**src/rtl/data_reg_bank.sv**
```systemverilog
// Per-core data-register bank: NCH channel registers with write/inc/clear,
// a registered lowest-index-wins bus read port and a one-shot memory fill engine.

module data_reg_lane #(
  parameter int WIDTH = 16
) (
  input  logic             clk,
  input  logic             rst_n,
  input  logic             wr,
  input  logic             inc,
  input  logic             clr,
  input  logic             fill_we,
  input  logic [WIDTH-1:0] bin,
  input  logic [WIDTH-1:0] fill_data,
  output logic [WIDTH-1:0] q,
  output logic             ovf
);

  always_ff @(posedge clk or negedge rst_n) begin
    if (!rst_n) begin
      q   <= '0;
      ovf <= 1'b0;
    end else if (clr) begin
      q   <= '0;
      ovf <= 1'b0;
    end else if (wr) begin
      q   <= bin;
      ovf <= 1'b0;
    end else if (fill_we) begin
      q   <= fill_data;
      ovf <= 1'b0;
    end else if (inc) begin
      q <= q + WIDTH'(1);
      if (&q) ovf <= 1'b1;
    end
  end

endmodule

module data_reg_bank #(
  parameter int WIDTH = 16,
  parameter int NCH   = 4
) (
  input  logic             clk,
  input  logic             rst_n,
  input  logic [WIDTH-1:0] bin,
  input  logic [NCH-1:0]   wr,
  input  logic [NCH-1:0]   inc,
  input  logic [NCH-1:0]   clr,
  input  logic [NCH-1:0]   ldbus,
  output logic [WIDTH-1:0] bout,
  output logic             bout_oe,
  output logic             bus_conflict,
  output logic [NCH-1:0]   ovf,
  input  logic             fill_start,
  input  logic [2:0]       fill_ch,
  output logic             mem_req,
  input  logic             mem_ack,
  input  logic [WIDTH-1:0] mem_data,
  output logic             fill_busy
);

  typedef enum logic [1:0] {S_IDLE, S_REQ, S_WRITE} fill_st_t;

  localparam logic [3:0] NCH_W = 4'(NCH);

  fill_st_t                    state;
  logic [2:0]                  fill_sel;
  logic [WIDTH-1:0]            fill_data;
  logic [NCH-1:0]              fill_we;
  logic [NCH-1:0][WIDTH-1:0]   q;
  logic [WIDTH-1:0]            sel_d;
  logic                        sel_v;
  logic                        ch_ok;

  for (genvar i = 0; i < NCH; i++) begin : g_lane
    assign fill_we[i] = (state == S_WRITE) && (fill_sel == 3'(i));
    data_reg_lane #(.WIDTH(WIDTH)) u_lane (
      .clk       (clk),
      .rst_n     (rst_n),
      .wr        (wr[i]),
      .inc       (inc[i]),
      .clr       (clr[i]),
      .fill_we   (fill_we[i]),
      .bin       (bin),
      .fill_data (fill_data),
      .q         (q[i]),
      .ovf       (ovf[i])
    );
  end

  // Scan from the top so the lowest requesting index is the last assignment.
  always_comb begin
    sel_d = '0;
    sel_v = 1'b0;
    for (int i = NCH - 1; i >= 0; i--) begin
      if (ldbus[i]) begin
        sel_v = 1'b1;
        sel_d = q[i];
      end
    end
  end

  always_ff @(posedge clk or negedge rst_n) begin
    if (!rst_n) begin
      bout         <= '0;
      bout_oe      <= 1'b0;
      bus_conflict <= 1'b0;
    end else begin
      bout         <= sel_d;
      bout_oe      <= sel_v;
      bus_conflict <= |(ldbus & (ldbus - NCH'(1)));
    end
  end

  assign ch_ok = ({1'b0, fill_ch} < NCH_W);

  always_ff @(posedge clk or negedge rst_n) begin
    if (!rst_n) begin
      state     <= S_IDLE;
      fill_sel  <= '0;
      fill_data <= '0;
      mem_req   <= 1'b0;
      fill_busy <= 1'b0;
    end else begin
      case (state)
        S_IDLE: if (fill_start && ch_ok) begin
          state     <= S_REQ;
          fill_sel  <= fill_ch;
          mem_req   <= 1'b1;
          fill_busy <= 1'b1;
        end
        S_REQ: if (mem_ack) begin
          state     <= S_WRITE;
          fill_data <= mem_data;
          mem_req   <= 1'b0;
        end
        S_WRITE: begin
          state     <= S_IDLE;
          fill_busy <= 1'b0;
        end
        default: begin
          state     <= S_IDLE;
          mem_req   <= 1'b0;
          fill_busy <= 1'b0;
        end
      endcase
    end
  end

endmodule

```
**config.mk**
```make
export PLATFORM = ihp-sg13g2
export DESIGN_NAME = data_reg_bank
export DESIGN_NICKNAME = d
export VERILOG_FILES = /design/src/rtl/data_reg_bank.sv
export SDC_FILE = /design/constraint.sdc
export NUM_CORES = 1
export LEC_CHECK = 0
export BUFFER_PORTS_ARGS = -buffer_cell sg13g2_buf_2
export CAP_MARGIN = 20
export CORE_UTILIZATION = 50
export DETAILED_ROUTE_END_ITERATION = 10
export GPL_TIMING_DRIVEN = 1
export HOLD_SLACK_MARGIN = 0.1
export PLACE_DENSITY = 0.7
export SLEW_MARGIN = 20
export SYNTH_ARGS = -nofsm -noshare
export SYNTH_HDL_FRONTEND = slang
export SYNTH_SLANG_ARGS = --single-unit
```
**constraint.sdc**
```tcl
create_clock -name clk -period 2.1 [get_ports clk]
set_input_delay 0.315 -clock clk [delete_from_list [all_inputs] [get_ports clk]]
set_output_delay 0.315 -clock clk [all_outputs]
set_load 0.03 [all_outputs]
```
---- Word-level counts from Yosys, hierarchy flattened ----
Index checks and enable logic that the tools add are counted.
word-level totals
  flip-flop bits (word level) ............. 109
  input bits .............................. 55
  output and inout port bits .............. 24
  word-level logic and storage cells ...... 112
operators by class
  add/subtract/negate cells ............... 5
  $lt $le $gt $ge ......................... 1
  equal/unequal tests ..................... 7
  mux-type cells .......................... 51
  bitwise logic cells ..................... 3
  reductions and logical operators ........ 29
operators by type and width
  kind                     count
  $mux W16                 20
  $add A16 B1 Y16 const B  4
  $reduce_and A16 Y1       4
  $reduce_bool A4 Y1       8
  $mux W1                  26
  $reduce_and A2 Y1        8
  $eq A3 B2 Y1 const B     2
  $logic_and A1 B1 Y1      5
  $and A4 B4 Y4            1
  $mux W2                  2
  $ne A2 B2 Y1 const B     2
  $pmux W2 S2              1
  $reduce_or A4 Y1         1
  $sub A4 B1 Y4 const B    1
  $eq A3 B1 Y1 const B     1
  $logic_not A3 Y1         1
  $lt A3 B3 Y1 const B     1
  $pmux W1 S3              1
  $reduce_and A3 Y1        1
  $eq A2 B1 Y1 const B     1
  $eq A2 B2 Y1 const B     1
  $logic_not A2 Y1         1
  $not A1 Y1               2
  $pmux W1 S2              1

---- Longest topological paths before layout ----
Gate-level depths: netlist of the first run.
  word-level depth ........................ 6
  mapped depth ............................ 10
  gate-level depth less buffers ........... 5

---- Hierarchy ----
Synthesis of the first run repeated with hierarchy kept, for this count alone.
second synthesis, totals
  cells, all modules ...................... 877
  area, all modules ....................... 13283.4 µm²
by module, submodules not included
  module         instances  cells an instance  area each (µm²)
  data_reg_lane  4          179                2472.8
  data_reg_bank  1          161                3392.3

---- Worst setup path before layout of the first run ----
No wires, ideal clock.
  path type ............................... reg2reg
  start ................................... register state[0]
  end ..................................... register g_lane[3].u_lane.q[15]
  setup time .............................. 126 ps
  arrival time ............................ 1050 ps
  data required time ...................... 1974 ps
  path slack .............................. 924 ps
  stages on the path, launching flop included .. 11
  buffers on the path ..................... 5
  clock period less this slack ............ 1176 ps
  cell sequence ........................... dfrbpq_1 > buf_2 > nand3b_1 > buf_2 > or2_1 > buf_2 > and2_1 > buf_4 > buf_2 > a22oi_1 > nand3b_1
on the way
  word-level cells in the longest chain between the ends .. 5
ends and longest elaborated chain
  what                      RTL line  source
  start: declaration        67        fill_st_t state;
  start signal: assignment  120       state <= S_IDLE;
  start signal: assignment  128       state <= S_REQ;
  start signal: assignment  134       state <= S_WRITE;
  $eq A2 B2 Y1 (*)          77        assign fill_we[i] = (state == S_WRITE) && (fill_sel == 3'(i));
  $logic_and A1 B1 Y1 (*)   77
  $mux W16                  29        end else if (fill_we) begin
  $mux W16                  26        end else if (wr) begin
  $mux W16                  23        end else if (clr) begin
  end signal: assignment    27        q <= bin;
  end signal: assignment    30        q <= fill_data;
  end signal: assignment    33        q <= q + WIDTH'(1);
  end: declaration          15        output logic [WIDTH-1:0] q,
Mark *: on every way between the ends. The rest lies on a longest branch, timed or not.
A chain may end at the register's enable or synchronous reset.

---- Worst setup path in the final report of the first run ----
  start ................................... register state[1]
  end ..................................... register g_lane[3].u_lane.q[2]
Same word-level chain as after synthesis.

==> results.md, run 1 <==
- Fin crit share: 0.764
- Synth Register Bits: 109
- Sink Count: 109
- R2r worst-path depth: 7
- Core area: 25,800 sq um
- Input/output buffers: between 70 and 80
- Vias in the first global route: 7,122
- CTS tree: built
- PnR worst setup slack: 0.496 ns
- Overflow after GRT: 0
- FF-to-FF End: g_lane[3].u_lane.q[2]$_DFFE_PN0P_
- Maximum VDD drop: ~6.6 mV
- Cell count after synthesis: 919
- IO Pins: between 70 and 80
- Top_reg_cell synth: dfrbpq_1
- Final Power: 5950 uW
- Worst path cell trace: nand3b_1, or2_1, buf_1, buf_1, mux2_1, nand2_1, a221oi_1
- Sequential cell area fraction in the yosys report: 0.403
- Slew Viols, Final: 0
- Post-DP Area: 13,800 sq um
- Post-CTS setup buffer count: 0
- Failing checks: max-fanout violations
- Post-Syn Area: 13,300 sq um
- Worst hold path startpoint: clr[3]
- Iter 0 DRT Violations: 750
- Unique masters post-synth: 33
- Critical path origin: state[1]$_DFFE_PN0P_
- Setup Skew: 0.00487 ns
- Global-route wire length before repair: 51.1 mm
- Pleak: 0.768 uW
- Startpoint Class: flip-flop
- WL per Instance: 33.9 microns
- Share of post-route cells with drive strength above 1: 0.105
- Net Count, Synth: 974
- Largest net degree at the start of global routing: 17
- Hold Path Class: in2reg
- Via density: between 7 and 8
- Tap Cells: 0
- Clock slew at reported path FFs: 0.03 ns
- H-Tree Depth: 4
- Post-CTS sizing: 0
- Hold Fails Final Rpt: 0
- Crit path top cell by count: buf_1
- Critical Path Slowest Stage Cell: nand3b_1
- Dpl ws: 0.538 ns
- FP Rows: 42
- RSZ-0062 raised after global routing: no
- Maximum root-to-sink buffer count: 2
- CP Capture Type: flip-flop
- WS Path Type: reg2reg
- Initial antenna violation count: 0
- Nets@finish: around 1,100
- Post-detailed-route count of antenna-violating nets: 0
- Root buffer cell: buf_8
- Slowest stage delay, CP: 0.34 ns
- TritonCTS Buffers: 17
- Max-fanout violation count: 1
- Post-Syn Area per Cell: between 10 and 15 sq um
- WHS Path Cells: 2
- Routed wire length: 34.3 mm
- Outcome: finished with violations
- First drt pass iteration count: 5
- Crit path max-delay family: simple AND/OR/NAND/NOR gates
- Die X: 198 microns
- Max transition margin: 0.843
- Critical path buffer and inverter count: 2
- Hold buffers post-CTS: 0
- Initial Utilization: 0.515
- Gp weighted congestion: 0.540
- Fmax: 0.623 GHz
- Synth area leader: dfrbpq_1
- Gr usage total: 0.117
- Worst reg2reg path startpoint: state[1]$_DFFE_PN0P_
- Clk Latency, worst-skew pair: 0.30 ns
- Vias: approximately 7,400
- Die height: 198 microns
- CP max FO: 8
- Max-cap viol count: 0
- Worst path arrival time: 1.77 ns
- Antenna diodes: 0
- DP HPWL: 26.9 mm
- Final min period: 1.60 ns
- CP required: roughly 2.3 ns
- Cell area power density: 408 nW/um^2
- Syn-to-layout area delta: 9.82%
- Setup TNS: 0 ns
- DIE AREA: 39,200 sq um
- Design area: ~15,000 sq um
- YS warnings: 1
- Worst Hold End: g_lane[3].u_lane.q[2]$_DFFE_PN0P_
- Worst slew pin tran: 0.393 ns
- Ranking of synthesized cells by area: dfrbpq_1, a21oi_1, o21ai_1
- Reg2reg setup slack: 0.50 ns
- DRC: 0
- Synth top area share: 0.403
- Setup violators final: 0
[registers in the layout, indices dropped and copies added, names as in the netlist, 2 cells and up]
signal,cells
fill_data,16
bout,16
g_lane.u_lane.ovf,4
state,2
g_lane.u_lane.q,64
fill_sel,3
[stage by stage]
| step | hold WS [ns] | cells | utilization |
|---|---|---|---|
| 2_1_floorplan | 0.259 | 919 | - |
| 3_3_place_gp | 0.283 | 991 | 0.536 |
| 5_1_grt | 0.140 | 1011 | 0.566 |
| 6_report | 0.158 | 1011 | 0.566 |
| 3_5_place_dp | 0.283 | 991 | 0.536 |
| 4_1_cts | 0.144 | 1011 | 0.566 |
[cells by family (layout without fill, tap and decap cells)]
group	after synthesis	after routing	share of synthesized area
simple gates	336	336	0.237
compound gates	258	258	0.200
buf+inv	158	250	0.0891
flops	109	109	0.403
xor+xnor	32	32	0.0350
mux	26	26	0.0356
[power breakdown]
part	switching [uW]	internal, uW
registers	284	3140
logic	464	317
clock network	604	1150
total	1350	4600
[cells in the mapped netlist, types with 17 or more instances]
cell      count
and2_1       18
buf_2        24
dfrbpq_1    109
nand2_1      52
nor2b_1      27
a21oi_1      82
buf_1        69
o21ai_1      80
a221oi_1     28
nor2_1       46
inv_1        58
a21o_1       23
mux2_1       26
nand4_1      35
xnor2_1      22
nand3_1      41
a22oi_1      45
nor3_1       37
nand2b_1     17
[worst register-to-register path, stage by stage (launching register included)]
cell and delay, ns:
dfrbpq_1 0.25, nand3b_1 0.34, or2_1 0.19, buf_1 0.15
buf_1 0.19, mux2_1 0.17, nand2_1 0.06, a221oi_1 0.12
[final cells by class]
type,instances,area [sq um]
Multi-Input combinational cell,652,6740
Timing Repair Buffer,172,1400
Clock inverter,3,16.3
Inverter,58,316
Sequential cell,109,5340
Fill cell,1457,11200
Clock buffer,17,749
[per-layer routing]
| metal | vias to the layer above | wire length [microns] | GRT usage |
|---|---|---|---|
| Metal1 | 3535 | - | - |
| Metal2 | 3496 | 15600 | 0.275 |
| Metal3 | 330 | 16200 | 0.195 |
| Metal4 | 12 | 2440 | 0.00531 |
| Metal5 | - | 108 | 0 |
[worst max-delay path by stage]
stage | end | slack, ns | cells after the start
6_report | g_lane[3].u_lane.q[2]$_DFFE_PN0P_ | 0.50 | 7
5_1_grt | g_lane[3].u_lane.q[11]$_DFFE_PN0P_ | 0.36 | 7
4_1_cts | g_lane[3].u_lane.q[2]$_DFFE_PN0P_ | 0.50 | 7
3_5_place_dp | g_lane[3].u_lane.q[2]$_DFFE_PN0P_ | 0.54 | 7
3_3_place_gp | g_lane[3].u_lane.q[2]$_DFFE_PN0P_ | 0.59 | 7
2_1_floorplan | g_lane[3].u_lane.q[15]$_DFFE_PN0P_ | 0.92 | 10
[placed cells by master, fill, tap and decap left out, drive strengths merged]
master / netlist / layout
a21o: 23 / 23
a21oi: 82 / 82
a221oi: 28 / 28
a22oi: 45 / 45
and2: 18 / 18
and3: 6 / 6
and4: 9 / 9
buf: 100 / 189
dfrbpq: 109 / 109
inv: 58 / 61
mux2: 26 / 26
nand2: 53 / 53
nand2b: 17 / 17
nand3: 41 / 41
nand3b: 8 / 8
nand4: 35 / 35
nor2: 47 / 47
nor2b: 27 / 27
nor3: 39 / 39
nor4: 17 / 17
o21ai: 80 / 80
or2: 12 / 12
or3: 3 / 3
or4: 4 / 4
xnor2: 22 / 22
xor2: 10 / 10
Power figures use the tool's default switching activity.
==> inputs of run 2 (changes only) <==
- PLACE_DENSITY: 0.7 -> 0.73
- clock period: 2.1 -> 1.4 ns (I/O delays scaled with it)
==> run 2 against run 1 <==
Compared with the run above: the flow still finishes with violations (max-fanout violations); worst hold slack worse by 0.028 ns; global-route usage is 0.31 points higher; sequential cell count unchanged; final cell count rose by 6.6%; total power grew 51%; register-to-register slack worse by 0.41 ns; largest cell class unchanged.
==> results.md, run 2 (synthesis results as in run 1) <==
- Max-fanout violation count: 1 (unchanged)
- Maximum root-to-sink buffer count: 2 (unchanged)
- WHS Path Cells: 3 (+1)
- Syn-to-layout area delta: 16.1%
- Worst hold path startpoint: ldbus[1]
- Fmax: 0.759 GHz (+22%)
- Worst path cell trace: nand3b_1, buf_2, or2_2, buf_2, buf_1, a21oi_1, o21ai_1, and2_1
- FP Rows: 42 (unchanged)
- Core area: 25,800 sq um (unchanged)
- Worst slew pin tran: 0.338 ns (-0.0550 ns)
- Cell area power density: 584 nW/um^2 (+43%)
- Input/output buffers: 78 (unchanged)
- Crit path top cell by count: buf_2
- Overflow after GRT: 0 (unchanged)
- Root buffer cell: buf_8
- Setup Skew: 0.00418 ns (-0.000692 ns)
- Top Registers: g_lane.u_lane.q (64), bout (16), fill_data (16)
- WS Path Type: reg2reg
- CTS tree: built
- Slowest stage delay, CP: 0.22 ns (-0.12 ns)
- Critical Path Slowest Stage Cell: dfrbpq_1
- Via density: 7.07 (-3.0%)
- Worst reg2reg path startpoint: state[0]$_DFFE_PN0P_
- Vias: 7,625 (+3.4%)
- Max transition margin: 0.865 (+0.0219)
- Pleak: 0.731 uW (-4.9%)
- Reg2reg setup slack: 0.08 ns (-0.41 ns)
- Clk Latency, worst-skew pair: 0.30 ns (about the same)
- Iter 0 DRT Violations: 777 (+3.6%)
- Initial antenna violation count: 0 (unchanged)
- TritonCTS Buffers: 17 (unchanged)
- Largest register FFs: 64 (unchanged)
- Clock slew at reported path FFs: 0.03 ns (about the same)
- RSZ-0062 raised after global routing: no
- First drt pass iteration count: 5 (unchanged)
- FF-to-FF End: g_lane[3].u_lane.q[8]$_DFFE_PN0P_
- Nets@finish: 1,132 (+6.3%)
- R2r worst-path depth: 8 (+1)
- Most frequent cells in the layout: buf_1, dfrbpq_1, buf_2
- Max-cap viol count: 0 (unchanged)
- Critical path buffer and inverter count: 3 (+1)
- Hold Path Class: in2reg
- IO Pins: 79 (unchanged)
- Final std cells w/o fill: 1,078 (+6.6%)
- Worst path arrival time: 1.51 ns (-0.26 ns)
- H-Tree Depth: 4 (unchanged)
- Vias in the first global route: 7,383 (+3.7%)
- CP Capture Type: flip-flop
- Post-detailed-route count of antenna-violating nets: 0 (unchanged)
- Outcome: finished with violations
- Gr usage total: 0.120 (+0.00311)
- Gp weighted congestion: 0.572 (+6.0%)
- Die X: 198 microns (unchanged)
- Critical path origin: state[0]$_DFFE_PN0P_
- Failing checks: max-fanout violations
- Global-route wire length before repair: 52.4 mm (+2.5%)
- Tap Cells: 0 (unchanged)
- Commonest non-fill, non-tap cell in the layout: buf_1
- CP max FO: 8 (unchanged)
- DP HPWL: 27.5 mm (+2.5%)
- Maximum VDD drop: 8.69 mV (+31%)
- DRC: 0 (unchanged)
- Die height: 198 microns (unchanged)
- Slew Viols, Final: 0 (unchanged)
- Initial Utilization: 0.515 (unchanged)
- Crit path max-delay family: buffers and inverters
- Core Util, Final: 0.598 (+0.0323)
- CP required: 1.59 ns (-0.67 ns)
- Sink Count: 109 (unchanged)
- Dpl ws: -0.00701 ns (-0.545 ns)
- Setup violators final: 0 (unchanged)
- PnR worst setup slack: 0.0826 ns (-0.413 ns)
- Worst Hold End: bus_conflict$_DFF_PN0_
- Startpoint Class: flip-flop
- WL per Instance: 32.6 microns (-3.9%)
- Fin crit share: 0.941 (+0.177)
- Share of post-route cells with drive strength above 1: 0.123 (+0.0185)
- Antenna diodes: 0 (unchanged)
- Routed wire length: 35.2 mm (+2.4%)
- Most flops, register: g_lane.u_lane.q
- Largest net degree at the start of global routing: 17 (unchanged)
- Final min period: 1.32 ns (-0.287 ns)
- Hold Fails Final Rpt: 0 (unchanged)
- DIE AREA: 39,200 sq um (unchanged)
- Inst Count DP: 1,033 (+4.2%)
-- run 2: changes by cell type in the layout (fill, tap and decap cells not counted), moves of 2 or more --
cell and change:
buf_2 +12, buf_8 +3, nor2_1 -2, dlygate4sd3_1 +23
buf_1 +23, buf_4 +6, nor2_2 +2
-- run 2: metal layers --
metal	up-vias	GRT usage	wire length, microns
Metal3	411	0.199	16200
Metal4	21	0.00950	2900
Metal5	-	0	145
Metal1	3668	-	-
Metal2	3525	0.281	15900
-- run 2: final cells by class --
| cell class | instances | area, sq um |
|---|---|---|
| fillers | 1409 | 10400 |
| multi-input cells | 652 | 6760 |
| flip-flops and latches | 109 | 5340 |
| repair buffers | 239 | 2210 |
| clock buffers | 17 | 749 |
| inverters | 58 | 316 |
| clock inverters | 3 | 16.3 |
-- run 2: through the flow --
step	total power, uW	area (sq um)	hold slack (ns)	TNS [ns]
after floorplan	5730	13300	0.259	0
after global placement	6330	14200	0.274	0
after detailed placement	6350	14200	0.281	-0.00701
after CTS	8980	15400	0.104	0
after global routing	9280	15400	0.107	0
final	8990	15400	0.130	0
-- run 2: how the worst max path moves through the flow --
| stage | endpoint | slack [ns] | cells past startpoint |
|---|---|---|---|
| 6_report | g_lane[3].u_lane.q[8]$_DFFE_PN0P_ | 0.08 | 8 |
| 5_1_grt | g_lane[2].u_lane.ovf$_DFFE_PN0P_ | 0.01 | 5 |
| 4_1_cts | g_lane[2].u_lane.q[11]$_DFFE_PN0P_ | 0.003 | 6 |
| 3_5_place_dp | g_lane[0].u_lane.q[15]$_DFFE_PN0P_ | -0.007 | 6 |
| 3_3_place_gp | g_lane[0].u_lane.q[15]$_DFFE_PN0P_ | 0.01 | 6 |
| 2_1_floorplan | g_lane[3].u_lane.q[15]$_DFFE_PN0P_ | 0.22 | 10 |
-- run 2: tightest hold or removal path, cell delays in order --
cell	delay, ns
buf_2	0.08
inv_1	0.05
a21oi_1	0.06
-- run 2: what timing repair did --
item                       4_1_cts  5_1_grt
hold buffers                    23        0
setup endpoints to repair        4       19
setup buffers                    2        0
hold endpoints to repair        22        0
pin swaps                        1        1
gates resized for setup          0        7
-- run 2: power breakdown --
part	total (uW)	switching, uW	internal [uW]
Combinational	1330	776	549
Sequential	5080	371	4710
Clock	2590	870	1720
==> inputs of run 3 (changes only) <==
- clock period: 1.4 -> 1.1 ns (I/O delays scaled with it)
==> run 3 against run 2 <==
Compared with the run above: combinational power is 62% higher; critical path type unchanged; highest routed layer unchanged; final cell count rose by 13%; critical path depth down 1; worst setup slack worse by 0.16 ns; the flow finishes with violations (max-fanout violations, negative setup slack); clock skew rose by 0.0014 ns.
==> results.md, run 3 (synthesis results as in run 1) <==
- Max-fanout violation count: 1 (unchanged)
- Final min period: 1.17 ns (-0.144 ns)
- DIE AREA: 39,200 sq um (unchanged)
- Max-cap viol count: 0 (unchanged)
- Root buffer cell: buf_8
- Die height: 198 microns (unchanged)
- Critical Path Slowest Stage Cell: dfrbpq_2
- WL per Instance: 31.6 microns (-3.2%)
- Hold Fails Final Rpt: 0 (unchanged)
- Initial antenna violation count: 0 (unchanged)
- Setup violators final: 28 (+28)
- Min Hold Slack: 0.124 ns (-0.00605 ns)
- Clk Latency, worst-skew pair: 0.31 ns (about the same)
- Metal4 Wirelength: 3.98 mm (+37%)
- Largest register FFs: 64 (unchanged)
- Worst slew pin tran: 0.297 ns (-0.0416 ns)
- CP max FO: 3 (-5)
- Cell area power density: 688 nW/um^2 (+18%)
- DRC: 0 (unchanged)
- Core area: 25,800 sq um (unchanged)
- Post-detailed-route count of antenna-violating nets: 0 (unchanged)
- Outcome: finished with violations
- Slowest stage delay, CP: 0.19 ns (-0.03 ns)
- Nets@finish: 1,273 (+12%)
- First drt pass iteration count: 5 (unchanged)
- Global route hottest layer: Metal2
- Top Registers: g_lane.u_lane.q (64), bout (16), fill_data (16)
- Vias in the first global route: 7,769 (+5.2%)
- CP Capture Type: flip-flop
- Die X: 198 microns (unchanged)
- Syn-to-layout area delta: 30.7%
- Clock slew at reported path FFs: 0.03 ns (about the same)
- Fmax: 0.852 GHz (+12%)
- WHS Path Cells: 3 (unchanged)
- Input/output buffers: 78 (unchanged)
- Routed wire length: 38.5 mm (+9.5%)
- IO Pins: 79 (unchanged)
- Iter 0 DRT Violations: 824 (+6.0%)
- Fin crit share: 1.07 (+0.126)
- Metal3 routed WL: 17.1 mm (+5.3%)
- H-Tree Depth: 4 (unchanged)
- CTS tree: built
- Initial Utilization: 0.515 (unchanged)
- Max transition margin: 0.882 (+0.0166)
- Gr usage total: 0.128 (+0.00804)
- Most flops, register: g_lane.u_lane.q
- Grt Metal3 use: 0.203 (+0.00450)
- Hold Path Class: in2reg
- DP HPWL: 29.0 mm (+5.4%)
- WL Metal2: 17.2 mm (+8.2%)
- Overflow after GRT: 0 (unchanged)
- RSZ-0062 raised after global routing: yes
- Worst path cell trace: nand4_1, buf_4, nor4_2, nand3_1, buf_1, o21ai_1, and2_1
- Slew Viols, Final: 0 (unchanged)
- Sink Count: 109 (unchanged)
- CP required: 1.28 ns (-0.31 ns)
- Maximum root-to-sink buffer count: 2 (unchanged)
- WS Path Type: reg2reg
- Tap Cells: 0 (unchanged)
- Commonest non-fill, non-tap cell in the layout: buf_1
- Startpoint Class: flip-flop
- Maximum VDD drop: 22.0 mV (+150%)
- Worst path arrival time: 1.36 ns (-0.15 ns)
- Via density: 6.87 (-2.9%)
- Largest net degree at the start of global routing: 17 (unchanged)
- Gp weighted congestion: 0.546 (-4.6%)
- Metal2 Track Usage GR: 0.306 (+0.0249)
- R2r worst-path depth: 7 (-1)
- Failing checks: max-fanout violations, negative setup slack
- FP Rows: 42 (unchanged)
- Pleak: 0.660 uW (-9.7%)
- Antenna diodes: 0 (unchanged)
- PnR worst setup slack: -0.0737 ns (-0.156 ns)
- Dpl ws: -0.289 ns (-0.282 ns)
- Share of post-route cells with drive strength above 1: 0.217 (+0.0940)
- Global-route wire length before repair: 56.0 mm (+6.9%)
- Vias: 8,376 (+9.8%)
- TritonCTS Buffers: 17 (unchanged)
- Setup Skew: 0.00557 ns (+0.00139 ns)
- Most frequent cells in the layout: buf_1, buf_2, dfrbpq_1
- Metal4 Track Usage GR: 0.0139 (+0.00441)
[run 3: final timing paths]
check / startpoint / to / slack (ns)
max: g_lane[2].u_lane.q[0]$_DFFE_PN0P_ / g_lane[2].u_lane.ovf$_DFFE_PN0P_ / -0.07
min: ldbus[0] / bus_conflict$_DFF_PN0_ / 0.12
max reg2reg: g_lane[2].u_lane.q[0]$_DFFE_PN0P_ / g_lane[2].u_lane.ovf$_DFFE_PN0P_ / -0.07
min reg2reg: g_lane[0].u_lane.ovf$_DFFE_PN0P_ / g_lane[0].u_lane.ovf$_DFFE_PN0P_ / 0.28
max in group asynchronous: rst_n / fill_busy$_DFFE_PN0P_ / 0.58
min in group asynchronous: rst_n / g_lane[3].u_lane.q[11]$_DFFE_PN0P_ / 0.14
[run 3: area by class of cell]
cell class / instances / area, sq um
multi-input combinational: 652 / 6990
fill: 1239 / 8420
clock buffer: 17 / 749
timing repair buffer: 380 / 3900
sequential: 109 / 5360
clock inverter: 3 / 16.3
inverter: 58 / 318
[run 3: where the power goes]
group | switching (uW) | internal [uW]
clock network | 1180 | 2190
logic | 1190 | 962
registers | 413 | 6000
total | 2780 | 9150
[run 3: what timing repair did]
action | in CTS | in global routing
hold buffers | 27 | 2
pin swaps | 31 | 85
setup endpoints to repair | 66 | 67
endpoints found under the hold margin | 29 | 2
resized for setup | 30 | 82
setup buffers | 26 | 25
[run 3: through the flow]
step / power, uW / setup TNS, ns / std cells / utilization / instance area, sq um
6_report: 11900 / -0.660 / 1219 / 0.673 / 17300
5_1_grt: 12300 / -3.74 / 1219 / 0.673 / 17300
4_1_cts: 11700 / -0.432 / 1193 / 0.648 / 16700
3_5_place_dp: 8260 / -8.62 / 1120 / 0.587 / 15100
3_3_place_gp: 8220 / -5.67 / 1120 / 0.587 / 15100
2_1_floorplan: 7310 / -0.203 / 919 / - / 13400
[run 3: layer usage]
layer / share of wire / vias to the layer above
Metal1: - / 3959
Metal2: 0.45 / 3835
Metal3: 0.44 / 558
Metal4: 0.10 / 24
Metal5: 0.0062 / -
[run 3: worst max-delay path: cells and delay by family (launching register included)]
family                 cells  cell delay, ns
DFF                        1            0.19
AOI/OAI and AO/OA          1            0.09
and+or+nand+nor            4            0.55
buffers and inverters      2            0.22
